## config.mk

```make
export PLATFORM = ihp-sg13g2
export DESIGN_NAME = sgd_mem_rd_cmd_gen
export DESIGN_NICKNAME = d
export VERILOG_FILES = /design/src/rtl/sgd_mem_rd_cmd_gen_pkg.sv /design/src/rtl/sgd_mem_rd_cmd_gen_credit_cnt.sv /design/src/rtl/sgd_mem_rd_cmd_gen.sv
export SDC_FILE = /design/constraint.sdc
export NUM_CORES = 1
export LEC_CHECK = 0
export BUFFER_PORTS_ARGS = -buffer_cell sg13g2_buf_2
export CORE_MARGIN = 24
export CORE_UTILIZATION = 25
export DETAILED_ROUTE_END_ITERATION = 12
export PLACE_DENSITY = 0.52
export SETUP_SLACK_MARGIN = 0.3
export SLEW_MARGIN = 15
export SYNTH_ARGS = -nofsm -noshare
export SYNTH_HDL_FRONTEND = slang
export SYNTH_SLANG_ARGS = --single-unit
export TNS_END_PERCENT = 50
```

## constraint.sdc

```tcl
create_clock -name clk -period 5.3 [get_ports clk]
set_input_delay 0.795 -clock clk [delete_from_list [all_inputs] [get_ports clk]]
set_output_delay 0.795 -clock clk [all_outputs]
set_load 0.1 [all_outputs]
```

## src/rtl/sgd_mem_rd_cmd_gen_pkg.sv

```systemverilog
// sgd_mem_rd_cmd_gen_pkg: shared SGD sizing constants, read-command FSM states and helpers
package sgd_mem_rd_cmd_gen_pkg;
    localparam int A_FIFO_DEPTH_BITS = 11;
    localparam int SGD_CHUNK_BYTES   = 4096;
    localparam int SGD_LINE_BYTES    = 64;
    localparam int SGD_CREDITS       = 1 << A_FIFO_DEPTH_BITS;

    typedef enum logic [1:0] {ST_IDLE, ST_ISSUE, ST_DRAIN} rd_state_e;

    // Byte count rounded up to whole 64-byte lines; one extra bit so 32-bit counts cannot wrap
    function automatic logic [32:0] round_up_line(input logic [31:0] n);
        return ({1'b0, n} + 33'd63) & ~33'd63;
    endfunction
endpackage

```

## src/rtl/sgd_mem_rd_cmd_gen_credit_cnt.sv

```systemverilog
// sgd_credit_cnt: up/down counter that starts full, ignores increments at MAX and floors at zero
module sgd_credit_cnt #(
    parameter int MAX = 2048,
    parameter int W   = $clog2(MAX) + 1
) (
    input  logic         clk,
    input  logic         rst,
    input  logic         inc,
    input  logic         dec_en,
    input  logic [W-1:0] dec_amt,
    output logic [W-1:0] cnt
);
    logic [W-1:0] cnt_q, cnt_d;
    logic [W:0]   up;

    // Net change in one step: capped increment first, then the bulk decrement
    always_comb begin
        up    = {1'b0, cnt_q} + {{W{1'b0}}, inc && cnt_q != W'(MAX)};
        cnt_d = !dec_en ? up[W-1:0] : (up >= {1'b0, dec_amt}) ? up[W-1:0] - dec_amt : '0;
    end

    // Counter register, full after reset
    always_ff @(posedge clk or posedge rst) begin
        if (rst) cnt_q <= W'(MAX);
        else     cnt_q <= cnt_d;
    end

    assign cnt = cnt_q;
endmodule

```

## src/rtl/sgd_mem_rd_cmd_gen.sv

```systemverilog
// sgd_mem_rd_cmd_gen: splits a read job into chunk-bounded memory commands, paced by consumer line credits
module sgd_mem_rd_cmd_gen
    import sgd_mem_rd_cmd_gen_pkg::*;
#(
    parameter int CHUNK_BYTES = SGD_CHUNK_BYTES,
    parameter int LINE_BYTES  = SGD_LINE_BYTES,
    parameter int CREDITS     = SGD_CREDITS
) (
    input  logic        clk,
    input  logic        rst,
    input  logic        start,
    input  logic [63:0] base_addr,
    input  logic [31:0] total_bytes,
    output logic        busy,
    output logic        done,
    output logic        error,
    output logic        cmd_valid,
    input  logic        cmd_ready,
    output logic [63:0] cmd_address,
    output logic [31:0] cmd_length,
    input  logic        sts_valid,
    output logic        sts_ready,
    input  logic [7:0]  sts_data,
    input  logic        line_pop
);
    localparam int          CW    = $clog2(CREDITS) + 1;
    localparam int          LSH   = $clog2(LINE_BYTES);
    localparam logic [31:0] CHUNK = 32'(CHUNK_BYTES);

    rd_state_e   state_q, state_d;
    logic [63:0] addr_q, addr_d;
    logic [32:0] rem_q, rem_d;
    logic [7:0]  outst_q, outst_d;
    logic        error_q, error_d;
    logic        zdone_q, zdone_d;
    logic [CW-1:0] credit;
    logic [31:0] room, len, lines32;
    logic        start_ok, credit_ok, cmd_hs, sts_hs;
    logic        unused_sts;

    assign unused_sts = ^sts_data[7:1];

    // Current command shape: stop at the next chunk boundary or at the end of the job
    always_comb begin
        room      = CHUNK - (addr_q[31:0] & (CHUNK - 32'd1));
        len       = (rem_q < {1'b0, room}) ? rem_q[31:0] : room;
        lines32   = len >> LSH;
        credit_ok = 32'(credit) >= lines32;
        start_ok  = state_q == ST_IDLE && start;
        cmd_hs    = cmd_valid && cmd_ready;
        sts_hs    = sts_valid;
    end

    sgd_credit_cnt #(.MAX(CREDITS), .W(CW)) u_credit (
        .clk     (clk),
        .rst     (rst),
        .inc     (line_pop),
        .dec_en  (cmd_hs),
        .dec_amt (lines32[CW-1:0]),
        .cnt     (credit)
    );

    // State register plus job datapath registers
    always_ff @(posedge clk or posedge rst) begin
        if (rst) begin
            state_q <= ST_IDLE;
            addr_q  <= '0;
            rem_q   <= '0;
            outst_q <= '0;
            error_q <= 1'b0;
            zdone_q <= 1'b0;
        end else begin
            state_q <= state_d;
            addr_q  <= addr_d;
            rem_q   <= rem_d;
            outst_q <= outst_d;
            error_q <= error_d;
            zdone_q <= zdone_d;
        end
    end

    // Next state: issue until the last byte is commanded, then wait for every status
    always_comb begin
        state_d = state_q;
        case (state_q)
            ST_IDLE:  state_d = (start && total_bytes != 32'd0) ? ST_ISSUE : ST_IDLE;
            ST_ISSUE: state_d = (cmd_hs && rem_q == {1'b0, len}) ? ST_DRAIN : ST_ISSUE;
            ST_DRAIN: state_d = (outst_q == 8'd0) ? ST_IDLE : ST_DRAIN;
            default:  state_d = ST_IDLE;
        endcase
    end

    // Job bookkeeping; outstanding holds on a simultaneous command and status and never wraps
    always_comb begin
        addr_d  = start_ok ? base_addr : cmd_hs ? addr_q + {32'd0, len} : addr_q;
        rem_d   = start_ok ? round_up_line(total_bytes) : cmd_hs ? rem_q - {1'b0, len} : rem_q;
        outst_d = (cmd_hs && !sts_hs && outst_q != 8'hFF) ? outst_q + 8'd1 :
                  (!cmd_hs && sts_hs && outst_q != 8'd0) ? outst_q - 8'd1 : outst_q;
        error_d = (start_ok ? 1'b0 : error_q) | (sts_hs && sts_data[0]);
        zdone_d = start_ok && total_bytes == 32'd0;
    end

    // Outputs: valid only with enough credit, done on the drain exit or after an empty job
    always_comb begin
        cmd_valid   = state_q == ST_ISSUE && credit_ok;
        cmd_address = addr_q;
        cmd_length  = len;
        busy        = state_q != ST_IDLE;
        done        = (state_q == ST_DRAIN && outst_q == 8'd0) || zdone_q;
        error       = error_q;
        sts_ready   = 1'b1;
    end
endmodule

```

* Word-level counts from Yosys, hierarchy flattened *
Index checks and enable logic that the tools add are counted.

operators by class
  equal/unequal tests = 5
  reduce and logical (&&, ||, !) cells = 24
  bitwise operators = 1
  multiplexer cells = 14
  $lt $le $gt $ge = 3
  $add $sub $neg = 8

operators by type and width
  cell                                                 number
  two-way mux 64 bit                                   2
  two-way mux 33 bit                                   2
  adder 64 x 32 -> 64 bit                              1
  adder 32 x 6 -> 33 bit (second input constant)       1
  equality test 33 x 32 -> 1 bit                       1
  < comparator 33 x 32 -> 1 bit                        1
  subtractor 33 x 32 -> 33 bit                         1
  logical NOT 32 bit                                   1
  two-way mux 32 bit                                   1
  nonzero test 32 bit                                  1
  greater-or-equal comparator 12 x 26 -> 1 bit         1
  two-way mux 12 bit                                   2
  two-way mux 8 bit                                    2
  subtractor 13 x 12 -> 14 bit (first input constant)  1
  adder 12 x 1 -> 13 bit                               1
  greater-or-equal comparator 13 x 12 -> 1 bit         1
  logical AND 1 bit                                    13
  inequality test 12 bit (second input constant)       1
  subtractor 12 bit                                    1
  adder 8 x 1 -> 8 bit (second input constant)         1
  logical NOT 8 bit                                    1
  inequality test 8 bit (second input constant)        1
  nonzero test 8 bit                                   1
  subtractor 8 x 1 -> 8 bit (second input constant)    1
  10 further kinds                                     15

storage, ports and cells
  word-level logic and storage cells = 62
  output and inout bits = 101
  input port bits = 110
  register bits = 121

* Longest topological paths before layout *
Gate-level depths: netlist (run 1).

  word-level depth = 11
  depth in mapped cells = 24
  depth with buffers taken out = 15

* Cells and area by module *
A second synthesis (run 1) with hierarchy kept.

unflattened totals
  cell total of the unflattened synthesis = 1685
  area total of the unflattened synthesis = 21411.2 um2

by module, submodules not included
  module              area an instance (um2)  times used  sequential area each (um2)  cells each
  sgd_mem_rd_cmd_gen  18341.5                 1           5339.8                      1425
  sgd_credit_cnt      3069.7                  1           587.9                       260

* Least setup slack after synthesis (run 1) *
No wires, ideal clock.

  kind = flip-flop to output port
  start = reg addr_q[0] (netlist: cmd_address[0])
  end = out cmd_length[3]
  buffers on the path = 7
  stages on the path, launching flop included = 16
  arrival time = 2866 ps
  required time = 4505 ps
  path slack = 1639 ps
  path through = dfrbpq_1 -> buf_8 -> nor4_2 -> buf_8 -> nand4_1 -> nand3b_1 -> and2_1 -> a21o_1 -> a221oi_1 -> buf_4 -> buf_8 -> buf_2 -> buf_1 -> buf_1 -> nor2_1 -> a21oi_1

between the ends
  longest elaborated chain between the ends = 3

ends and longest elaborated chain
  what                              RTL line                  RTL
  start: declaration                sgd_mem_rd_cmd_gen.sv:31  logic [63:0] addr_q, addr_d;
  start signal: assignment          sgd_mem_rd_cmd_gen.sv:74  addr_q <= addr_d;
  subtractor 13 x 12 -> 14 bit (*)  sgd_mem_rd_cmd_gen.sv:45  room = CHUNK - (addr_q[31:0] & (CHUNK - 32'd1));
  < comparator 33 x 32 -> 1 bit     sgd_mem_rd_cmd_gen.sv:46  len = (rem_q < {1'b0, room}) ? rem_q[31:0] : room;
  two-way mux 32 bit (*)            sgd_mem_rd_cmd_gen.sv:46
  end: declaration                  sgd_mem_rd_cmd_gen.sv:20  output logic [31:0] cmd_length,

Every way passes the cells marked *; elsewhere a longest branch is shown, timed or not.

* Worst setup path after layout (run 1) *
  start = reg addr_q[2] (netlist: cmd_address[2])
  end = out cmd_valid

between the ends
  longest elaborated chain between the ends = 5

ends and longest elaborated chain
  what                                              RTL line                   RTL
  subtractor 13 x 12 -> 14 bit (*)                  sgd_mem_rd_cmd_gen.sv:45
  < comparator 33 x 32 -> 1 bit                     sgd_mem_rd_cmd_gen.sv:46
  two-way mux 32 bit (*)                            sgd_mem_rd_cmd_gen.sv:46
  greater-or-equal comparator 12 x 26 -> 1 bit (*)  sgd_mem_rd_cmd_gen.sv:48   credit_ok = 32'(credit) >= lines32;
  logical AND 1 bit (*)                             sgd_mem_rd_cmd_gen.sv:105  cmd_valid = state_q == ST_ISSUE && credit_ok;
  end: declaration                                  sgd_mem_rd_cmd_gen.sv:17   output logic cmd_valid,

Marks and branches as above.

==> results.yml, run 1 <==
placement:
  placement.io_buffers: 183
  placed_cells: 1623
  place_worst_setup_slack_ns: 0.860
  dp_hpwl_um: 45400
  gp_routability_congestion: 0.559
  place_area_um2: 20500
power_and_ir_drop:
  p_per_area_nw_per_um2: 307
  vdd_ir_drop_max_mv: 9.96
  leak_pwr_nw: 3410
  power_mw: 6.99
  pwr-share-seq: 0.291
  switchingPower_mw: 2.94
  combinationalPowerShare: 0.451
  internal_power_mw: 4.05
  sw_frac_of_total: 0.420
  clockPowerShare: 0.258
timing:
  final-hold-violation-count: 0
  timing.final.max_slew_violations: 0
  worst_hold_slack_ns: 0.290
  max_frequency_mhz: 220
  rsz0062_at_grt: "no"
  slew_headroom: 0.791
  max_fanout_violation_count: 1
  period_minus_slack_ns: 4.55
  fin_worst_skew_ns: 0.00850
  postLayoutSetupSlackWorst_ns: 0.751
  setup_viol_count_final: 0
  actual_transition_at_the_worst_max_transition_pin_ns: 0.523
  setup_tns_ns: 0
  period_share: 0.858
yosys:
  synth_sequential_area_ratio: 0.307
  ys_types: 40
  post_synth_inst_count: 1452
  netlist.top_cell.by_area: "sg13g2_dfrbpq_1"
  syn-cell-area_um2: 19300
  post_synth_top_area_share: 0.307
  average_cell_area_after_synthesis_um2: 13.3
  synth.top_cells.by_area: "sg13g2_dfrbpq_1 31%, sg13g2_o21ai_1 6.8%, sg13g2_nand2_1 5.2%"
  synth_warnings: 1
  synth.ff_latch_count: 121
worst_setup_path:
  rr_startpoint: "cmd_address[2]"
  path_class: "reg -> out"
  timing.critical_path.to_type: "primary output"
  timing.critical_path.arrival_ns: 3.75
  timing.critical_path.fanout_max: 8
  setup.worst_path.start_class: "flop"
  data_required_time_at_the_worst_endpoint_ns: 4.51
  worstSetupStartpoint: "cmd_address[2]"
detailed_routing:
  first_iter_violations: 576
  dr_total_vias: 11000
  avgViaCountPerCell: 6.56
  drt_first_pass_iters: 5
  postRouteAntennaNets: 0
  drt-metal2-wl_um: 28700
  drc: 0
  top_layer_used: "Metal5"
  dr_wl_metal3_um: 25700
  total_wire_length_after_detailed_routing_um: 55800
  wl_metal4_um: 1330
  avgRoutedWirePerCell_um: 33.2
floorplanning:
  dieWidth_um: 326
  height_of_the_chip_um: 326
  floorplan.die_area_um2: 106000
  floorplan.initialDensity: 0.255
  coreArea_um2: 75500
  well_tap_count: 0
  ioPinCount: 211
  rows: 72
status:
  violations: "fanout limit"
  status: "finished, violations left"
grt:
  pin_count_of_the_biggest_net_entering_global_routing: 17
  grt_overflow_total: 0
  globalRouteTotalUtil: 0.0673
  grt_pass1_vias: 11300
  grt_pass1_wl_um: 83100
  grt_antenna_before_repair: 0
clock_tree:
  post-cts-setup-buffers: 0
  cts_hold_buf: 0
  clk_latency_ns: 0.29
  total_number_of_h_tree_levels: 5
  clock_path_buffers: 3
  cts_buffers: 49
  tritoncts_num_sinks: 121
  clock_tree.root_cell: "sg13g2_buf_16"
  tritoncts: "built"
  clk_pin_slew_worst_paths_ns: 0.02
  ctsResizeCount: 0
final_layout:
  fill_cells: 5161
  multiInputGateArea_um2: 11400
  finalNonFillerCells: 1679
  nets: 1784
  seqCellArea_um2: 5930
  antenna_cells: 0
  stdcell_area_um2: 22700
  commonest_non_fill_non_tap_cells_in_the_layout: "184 x sg13g2_buf_2, 144 x sg13g2_o21ai_1, 137 x sg13g2_nand2_1"
  area_growth_syn_to_layout_pct: 17.9
  layout_commonest_cell: "sg13g2_buf_2"
  drive_above_1_share: 0.158
  finalCoreUtilization: 0.301
min_path:
  hold_path_startpoint: "state_q[1]"
  worst_hold_class: "reg -> reg"
run:
  cap_violations: 0
==> synth_stat cells <==
cell,number
sg13g2_dfrbpq_1,121
sg13g2_nand4_1,53
sg13g2_a21oi_1,57
sg13g2_or3_1,15
sg13g2_buf_1,92
sg13g2_or2_1,12
sg13g2_and4_1,15
sg13g2_tielo,1
sg13g2_inv_4,1
sg13g2_nand2b_2,1
sg13g2_buf_4,17
sg13g2_buf_8,13
sg13g2_and2_1,72
sg13g2_nor3_1,26
sg13g2_or4_1,22
sg13g2_tiehi,1
sg13g2_a21oi_2,3
sg13g2_nor2_1,102
sg13g2_and3_1,14
sg13g2_nor3_2,8
sg13g2_nand3b_1,9
sg13g2_a21o_1,36
sg13g2_nor4_1,17
sg13g2_inv_1,73
sg13g2_mux2_1,35
sg13g2_buf_2,31
sg13g2_nor2b_1,16
sg13g2_nand2_1,137
sg13g2_nand2_2,4
sg13g2_o21ai_1,144
sg13g2_nand2b_1,28
sg13g2_nor2_2,4
sg13g2_a22oi_1,51
sg13g2_and3_2,2
sg13g2_inv_8,1
sg13g2_xnor2_1,66
sg13g2_nand3_1,90
sg13g2_a221oi_1,27
sg13g2_xor2_1,27
sg13g2_nor4_2,8
==> cells by family (layout without fill, tap and decap cells) <==
logic type	after synthesis	count (layout)	synth area share
DFF	121	121	0.307
AOI/OAI and AO/OA	318	318	0.170
xor gates and xnor gates	93	93	0.0700
other	2	20	0.000753
and+or+nand+nor	655	655	0.319
muxes	35	35	0.0329
buffers and inverters	228	437	0.100
==> state kept, by name, summed over array words and instances (netlist names) <==
register	count
cmd_address	64
zdone_q	1
error	1
outst_q	8
rem_q	33
state_q	2
u_credit.cnt	12
==> power groups by stage <==
stage | clock (mW) | combinational [mW] | sequential, mW
3_3_place_gp | 0 | 3.12 | 2.03
3_5_place_dp | 0 | 3.15 | 2.04
4_1_cts | 1.82 | 3.16 | 2.03
2_1_floorplan | 0 | 2.03 | 2.51
5_1_grt | 1.87 | 3.42 | 2.08
6_report | 1.81 | 3.15 | 2.03
==> final cells by class <==
cell class              instances  share of cell area
clock buffers                  49              0.0977
clock inverters                 7             0.00168
inverters                      75              0.0188
multi-input cells            1101               0.502
flip-flops and latches        121               0.261
tie cells                      20             0.00638
repair buffers                306               0.113
==> worst paths after layout <==
| path | to | slack [ns] | cells after the start |
|---|---|---|---|
| setup / recovery | cmd_valid | 0.75 | 15 |
| hold / removal | state_q[0] | 0.29 | 1 |
| setup reg to reg | cmd_address[33] | 0.88 | 19 |
| hold reg to reg | state_q[0] | 0.29 | 1 |
| max in group asynchronous | u_credit.cnt[6] | 3.42 | 6 |
| min in group asynchronous | cmd_address[18] | 0.77 | 2 |
==> layer usage <==
layer   vias to the layer above  global-route usage
Metal3                      235               0.112
Metal2                     5202               0.160
Metal5                        -                   0
Metal4                        4             0.00143
Metal1                     5579                   -
==> worst max-delay path: stages (launching register included) <==
cell	delay, ns
sg13g2_dfrbpq_1	0.18
sg13g2_buf_1	0.15
sg13g2_buf_1	0.16
sg13g2_buf_1	0.16
sg13g2_a21o_1	0.14
sg13g2_a221oi_1	0.20
sg13g2_a21oi_1	0.11
sg13g2_or4_1	0.23
sg13g2_nor3_1	0.33
sg13g2_a221oi_1	0.37
sg13g2_buf_1	0.25
sg13g2_mux2_1	0.29
sg13g2_nand2_1	0.09
sg13g2_and3_1	0.09
sg13g2_a221oi_1	0.38
sg13g2_buf_2	0.34
(Power assumes the default switching activity.)
==> run 2, diff against run 1 <==
Clock period 5.3 ns to 5.1 ns, I/O delays scaled along.
==> run 2 against run 1 <==
Compared with the run above:
- non-clock buffer count rose by 4
- sequential share of layout area shrank 0.073 points
- wire length down 0.60%
- final cell count up 0.24%
- die area is the same
- sequential cell count did not move
- clock skew down 0.0010 ns
- sequential power increased by 4%
- the flow still finishes with violations (fanout limit)
- largest cell class unchanged
- clock power grew 4%
- total power increased by 4.0%
- highest routed layer is now Metal4
==> results.yml, run 2 (same netlist as run 1, synthesis figures left out) <==
worst_setup_path:
  timing.critical_path.to_type: "primary output"
  timing.critical_path.arrival_ns: 3.62
  data_required_time_at_the_worst_endpoint_ns: 4.34
  setup.worst_path.start_class: "flop"
  timing.critical_path.fanout_max: 8
  timing.rr.end: "cmd_address[50]"
  rr_startpoint: "cmd_address[0]"
  path_class: "reg -> out"
  worstRegToRegCells: 19
  ff2ff_setup_slack_ns: 0.73
detailed_routing:
  wl_metal4_um: 1130
  avgRoutedWirePerCell_um: 32.9
  avgViaCountPerCell: 6.50
  drt-metal2-wl_um: 28800
  drc: 0
  total_wire_length_after_detailed_routing_um: 55400
  first_iter_violations: 510
  dr_total_vias: 10900
  dr_wl_metal3_um: 25500
  drt_first_pass_iters: 5
  postRouteAntennaNets: 0
clock_tree:
  clock_path_buffers: 3
  post-cts-setup-buffers: 0
  clock_tree.root_cell: "sg13g2_buf_16"
  clk_latency_ns: 0.29
  cts_buffers: 49
  cts_hold_buf: 0
  tritoncts_num_sinks: 121
  ctsResizeCount: 0
  total_number_of_h_tree_levels: 5
  tritoncts: "built"
  clk_pin_slew_worst_paths_ns: 0.02
grt:
  grtUsagemetal4: 0.000356
  globalRoutemetal3Util: 0.111
  grt_use_metal2: 0.160
  grt_pass1_vias: 11100
  pin_count_of_the_biggest_net_entering_global_routing: 17
  grt_overflow_total: 0
  grt_antenna_before_repair: 0
  globalRouteTotalUtil: 0.0667
  globalRoute.busiestLayer: "Metal2"
  grt_pass1_wl_um: 82000
min_path:
  hold_path_end: "state_q[0]"
  hold_path_startpoint: "state_q[1]"
  hold-path-cell-count: 1
  worst_hold_class: "reg -> reg"
floorplanning:
  height_of_the_chip_um: 326
  floorplan.initialDensity: 0.255
  well_tap_count: 0
  ioPinCount: 211
  dieWidth_um: 326
  coreArea_um2: 75500
  rows: 72
  floorplan.die_area_um2: 106000
final_layout:
  nets: 1788
  finalNonFillerCells: 1683
  area_growth_syn_to_layout_pct: 18.2
  antenna_cells: 0
  commonest_non_fill_non_tap_cells_in_the_layout: "186 x sg13g2_buf_2, 144 x sg13g2_o21ai_1, 137 x sg13g2_nand2_1"
  fill_cells: 5141
  drive_above_1_share: 0.159
  largest_register_ff_count: 64
  layout_commonest_cell: "sg13g2_buf_2"
status:
  violations: "fanout limit"
  status: "finished, violations left"
timing:
  timing.final.max_slew_violations: 0
  actual_transition_at_the_worst_max_transition_pin_ns: 0.547
  rsz0062_at_grt: "no"
  max_frequency_mhz: 228
  fin_worst_skew_ns: 0.00750
  setup_tns_ns: 0
  slew_headroom: 0.782
  max_fanout_violation_count: 1
  period_minus_slack_ns: 4.38
  final-hold-violation-count: 0
  worst_hold_slack_ns: 0.290
  setup_viol_count_final: 0
  period_share: 0.859
placement:
  placed_cells: 1627
  dp_hpwl_um: 45400
  placement.io_buffers: 183
  gp_routability_congestion: 0.558
power_and_ir_drop:
  vdd_ir_drop_max_mv: 9.47
  leak_pwr_nw: 3410
  power_mw: 7.27
  p_per_area_nw_per_um2: 319
run:
  cap_violations: 0
[run 2: through the flow]
stage           util  setup slack (ns)  area (um^2)
2_1_floorplan      -              1.47        19400
3_3_place_gp   0.272             0.872        20500
3_5_place_dp   0.272             0.784        20500
4_1_cts        0.302             0.654        22800
5_1_grt        0.302             0.342        22800
6_report       0.302             0.718        22800
[run 2: cell type report]
type | count | area, um^2 | share of cell area
clock inverters | 7 | 38.1 | 0.00167
repair buffers | 310 | 2630 | 0.115
clock buffers | 49 | 2220 | 0.0975
flip-flops and latches | 121 | 5930 | 0.260
tie cells | 20 | 145 | 0.00637
multi-input cells | 1101 | 11400 | 0.501
inverters | 75 | 426 | 0.0187
[run 2: power breakdown]
part	switching (mW)	total (mW)	internal [mW]
logic	2.26	3.28	1.02
registers	0.307	2.11	1.80
clock network	0.480	1.88	1.39
total	3.05	7.27	4.21
[run 2: worst max path at each step]
| stage | startpoint | cells past startpoint | end |
|---|---|---|---|
| after global routing | cmd_address[0] | 22 | cmd_address[32] |
| after global placement | cmd_address[0] | 19 | cmd_address[50] |
| after detailed placement | cmd_address[0] | 19 | cmd_address[50] |
| after CTS | cmd_address[0] | 15 | cmd_valid |
| final | cmd_address[0] | 15 | cmd_valid |
| after floorplan | cmd_address[0] | 15 | cmd_length[3] |
[run 2: routing by layer]
metal,vias to the layer above,share of wire
Metal1,5596,-
Metal4,0,0.020
Metal5,-,0
Metal2,5146,0.52
Metal3,193,0.46
[run 2: worst max-delay path, stage by stage (launching register included)]
cell and delay [ns]:
sg13g2_dfrbpq_1 0.25, sg13g2_nor4_2 0.27, sg13g2_buf_1 0.16, sg13g2_buf_1 0.20, sg13g2_nand4_1 0.17, sg13g2_nand3b_1 0.14
sg13g2_and2_1 0.11, sg13g2_a21o_1 0.13, sg13g2_a221oi_1 0.48, sg13g2_buf_1 0.30, sg13g2_mux2_1 0.27, sg13g2_or2_1 0.14
sg13g2_and3_1 0.09, sg13g2_a221oi_1 0.20, sg13g2_buf_1 0.28, sg13g2_buf_16 0.16
==> run 3, diff against run 2 <==
Settings changed: PLACE_DENSITY 0.52 to 0.41.
==> run 3 against run 2 <==
Compared with the run above:
- the flow still finishes with violations (fanout limit)
- final cell count hardly changed
- die area stayed put
- critical endpoint unchanged
- count of clock-buffer cells in the layout stayed put
- core utilization hardly changed
- via count is 1.1% lower
- wire length is 3.2% higher
- critical path type unchanged
- first-iteration DRC count is 3.3% higher
- design area hardly changed
- non-clock buffer count is 1 higher
- highest routed layer unchanged
==> results.yml, run 3 (same netlist as run 1, synthesis figures left out) <==
status:
  status: "finished, violations left"
  violations: "fanout limit"
floorplanning:
  dieWidth_um: 326
  floorplan.die_area_um2: 106000
  well_tap_count: 0
  height_of_the_chip_um: 326
  floorplan.initialDensity: 0.255
  ioPinCount: 211
  coreArea_um2: 75500
  rows: 72
final_layout:
  nets: 1789
  drive_above_1_share: 0.158
  layout_commonest_cell: "sg13g2_buf_2"
  finalNonFillerCells: 1684
  seqCellArea_um2: 5930
  commonest_non_fill_non_tap_cells_in_the_layout: "183 x sg13g2_buf_2, 144 x sg13g2_o21ai_1, 137 x sg13g2_nand2_1"
  fill_cells: 5187
  area_growth_syn_to_layout_pct: 18.3
  multiInputGateArea_um2: 11400
  largest_register_ff_count: 64
  antenna_cells: 0
detailed_routing:
  first_iter_violations: 527
  drt-metal2-wl_um: 30500
  dr_wl_metal3_um: 25800
  avgViaCountPerCell: 6.42
  dr_total_vias: 10800
  drt_first_pass_iters: 4
  postRouteAntennaNets: 0
  avgRoutedWirePerCell_um: 34.0
  wl_metal4_um: 837
  total_wire_length_after_detailed_routing_um: 57200
  drc: 0
timing:
  timing.final.max_slew_violations: 0
  period_minus_slack_ns: 4.34
  rsz0062_at_grt: "no"
  max_fanout_violation_count: 1
  period_share: 0.851
  final-hold-violation-count: 0
  setup_tns_ns: 0
  postLayoutSetupSlackWorst_ns: 0.761
  slew_headroom: 0.742
  max_frequency_mhz: 230
  setup_viol_count_final: 0
  fin_worst_skew_ns: 0.00796
  actual_transition_at_the_worst_max_transition_pin_ns: 0.648
placement:
  dp_hpwl_um: 46400
  placement.io_buffers: 183
  gp_routability_congestion: 0.541
  place_worst_setup_slack_ns: 0.679
  placed_cells: 1628
clock_tree:
  total_number_of_h_tree_levels: 5
  clock_path_buffers: 3
  clk_pin_slew_worst_paths_ns: 0.02
  cts_hold_buf: 0
  cts_buffers: 49
  clk_latency_ns: 0.29
  clock_tree.root_cell: "sg13g2_buf_16"
  tritoncts_num_sinks: 121
  tritoncts: "built"
  post-cts-setup-buffers: 0
worst_setup_path:
  data_required_time_at_the_worst_endpoint_ns: 4.34
  worstSetupStartpoint: "cmd_address[2]"
  worstRegToRegCells: 22
  path_class: "reg -> out"
  rr_startpoint: "cmd_address[2]"
  timing.critical_path.to_type: "primary output"
  timing.rr.end: "cmd_address[2]"
  setup.worst_path.start_class: "flop"
  timing.critical_path.arrival_ns: 3.57
  ff2ff_setup_slack_ns: 0.80
  timing.critical_path.fanout_max: 8
grt:
  grt_overflow_total: 0
  grt_antenna_before_repair: 0
  grt_pass1_vias: 11500
  pin_count_of_the_biggest_net_entering_global_routing: 17
  globalRouteTotalUtil: 0.0698
  grt_pass1_wl_um: 85700
power_and_ir_drop:
  leak_pwr_nw: 3400
  vdd_ir_drop_max_mv: 4.40
  power_mw: 7.27
  p_per_area_nw_per_um2: 319
run:
  cap_violations: 0
min_path:
  hold_path_end: "state_q[0]"
  worst_hold_class: "reg -> reg"
  hold_path_startpoint: "state_q[1]"
  hold-path-cell-count: 1
-- run 3: cell types whose count changed in the layout (fill, tap and decap cells not counted), sizes merged --
| cell | before | now |
|---|---|---|
| buf | 359 | 360 |
-- run 3: worst max-delay path by stage --
stage | to | slack, ns | cells after the start
6_report | cmd_valid | 0.76 | 17
5_1_grt | cmd_address[2] | 0.34 | 22
4_1_cts | cmd_valid | 0.56 | 17
3_5_place_dp | cmd_address[2] | 0.68 | 22
3_3_place_gp | cmd_address[2] | 0.69 | 22
2_1_floorplan | cmd_length[3] | 1.47 | 15
-- run 3: what timing repair did --
action	4_1_cts	5_1_grt
gates resized for setup	0	1
setup endpoints to repair	0	27
endpoints found under the hold margin	0	0
-- run 3: area by class of cell --
class / instances / share of cell area
clock inverters: 7 / 0.00167
repair buffers: 311 / 0.115
clock buffers: 49 / 0.0974
inverters: 75 / 0.0187
tie cells: 20 / 0.00636
flip-flops and latches: 121 / 0.260
multi-input cells: 1101 / 0.501
-- run 3: per-stage QoR --
| stage | util | hold WS, ns | cell area (um^2) |
|---|---|---|---|
| 2_1_floorplan | - | 0.255 | 19400 |
| 3_3_place_gp | 0.272 | 0.274 | 20500 |
| 3_5_place_dp | 0.272 | 0.280 | 20500 |
| 4_1_cts | 0.302 | 0.288 | 22800 |
| 5_1_grt | 0.302 | 0.312 | 22800 |
| 6_report | 0.302 | 0.290 | 22800 |
-- run 3: power by group --
part	internal, mW	switching, mW
clock	1.39	0.485
combinational	1.02	2.26
sequential	1.80	0.306
-- run 3: worst max-delay path, stage by stage, from the launching register on --
cell             delay (ns)
sg13g2_dfrbpq_1        0.18
sg13g2_buf_1           0.15
sg13g2_buf_1           0.17
sg13g2_buf_1           0.17
sg13g2_nor3_2          0.22
sg13g2_nor2b_1         0.10
sg13g2_a221oi_1        0.26
sg13g2_a221oi_1        0.18
sg13g2_nor3_2          0.21
sg13g2_a221oi_1        0.14
sg13g2_buf_1           0.21
sg13g2_mux2_1          0.33
sg13g2_inv_4           0.07
sg13g2_a221oi_1        0.13
sg13g2_a221oi_1        0.09
sg13g2_a221oi_1        0.25
sg13g2_buf_1           0.28
sg13g2_buf_16          0.16
-- run 3: layer usage --
metal / part of all wire / vias up / GRT usage
Metal5: 0 / - / 0
Metal4: 0.015 / 0 / 0.000356
Metal3: 0.45 / 157 / 0.114
Metal2: 0.53 / 5076 / 0.170
Metal1: - / 5581 / -
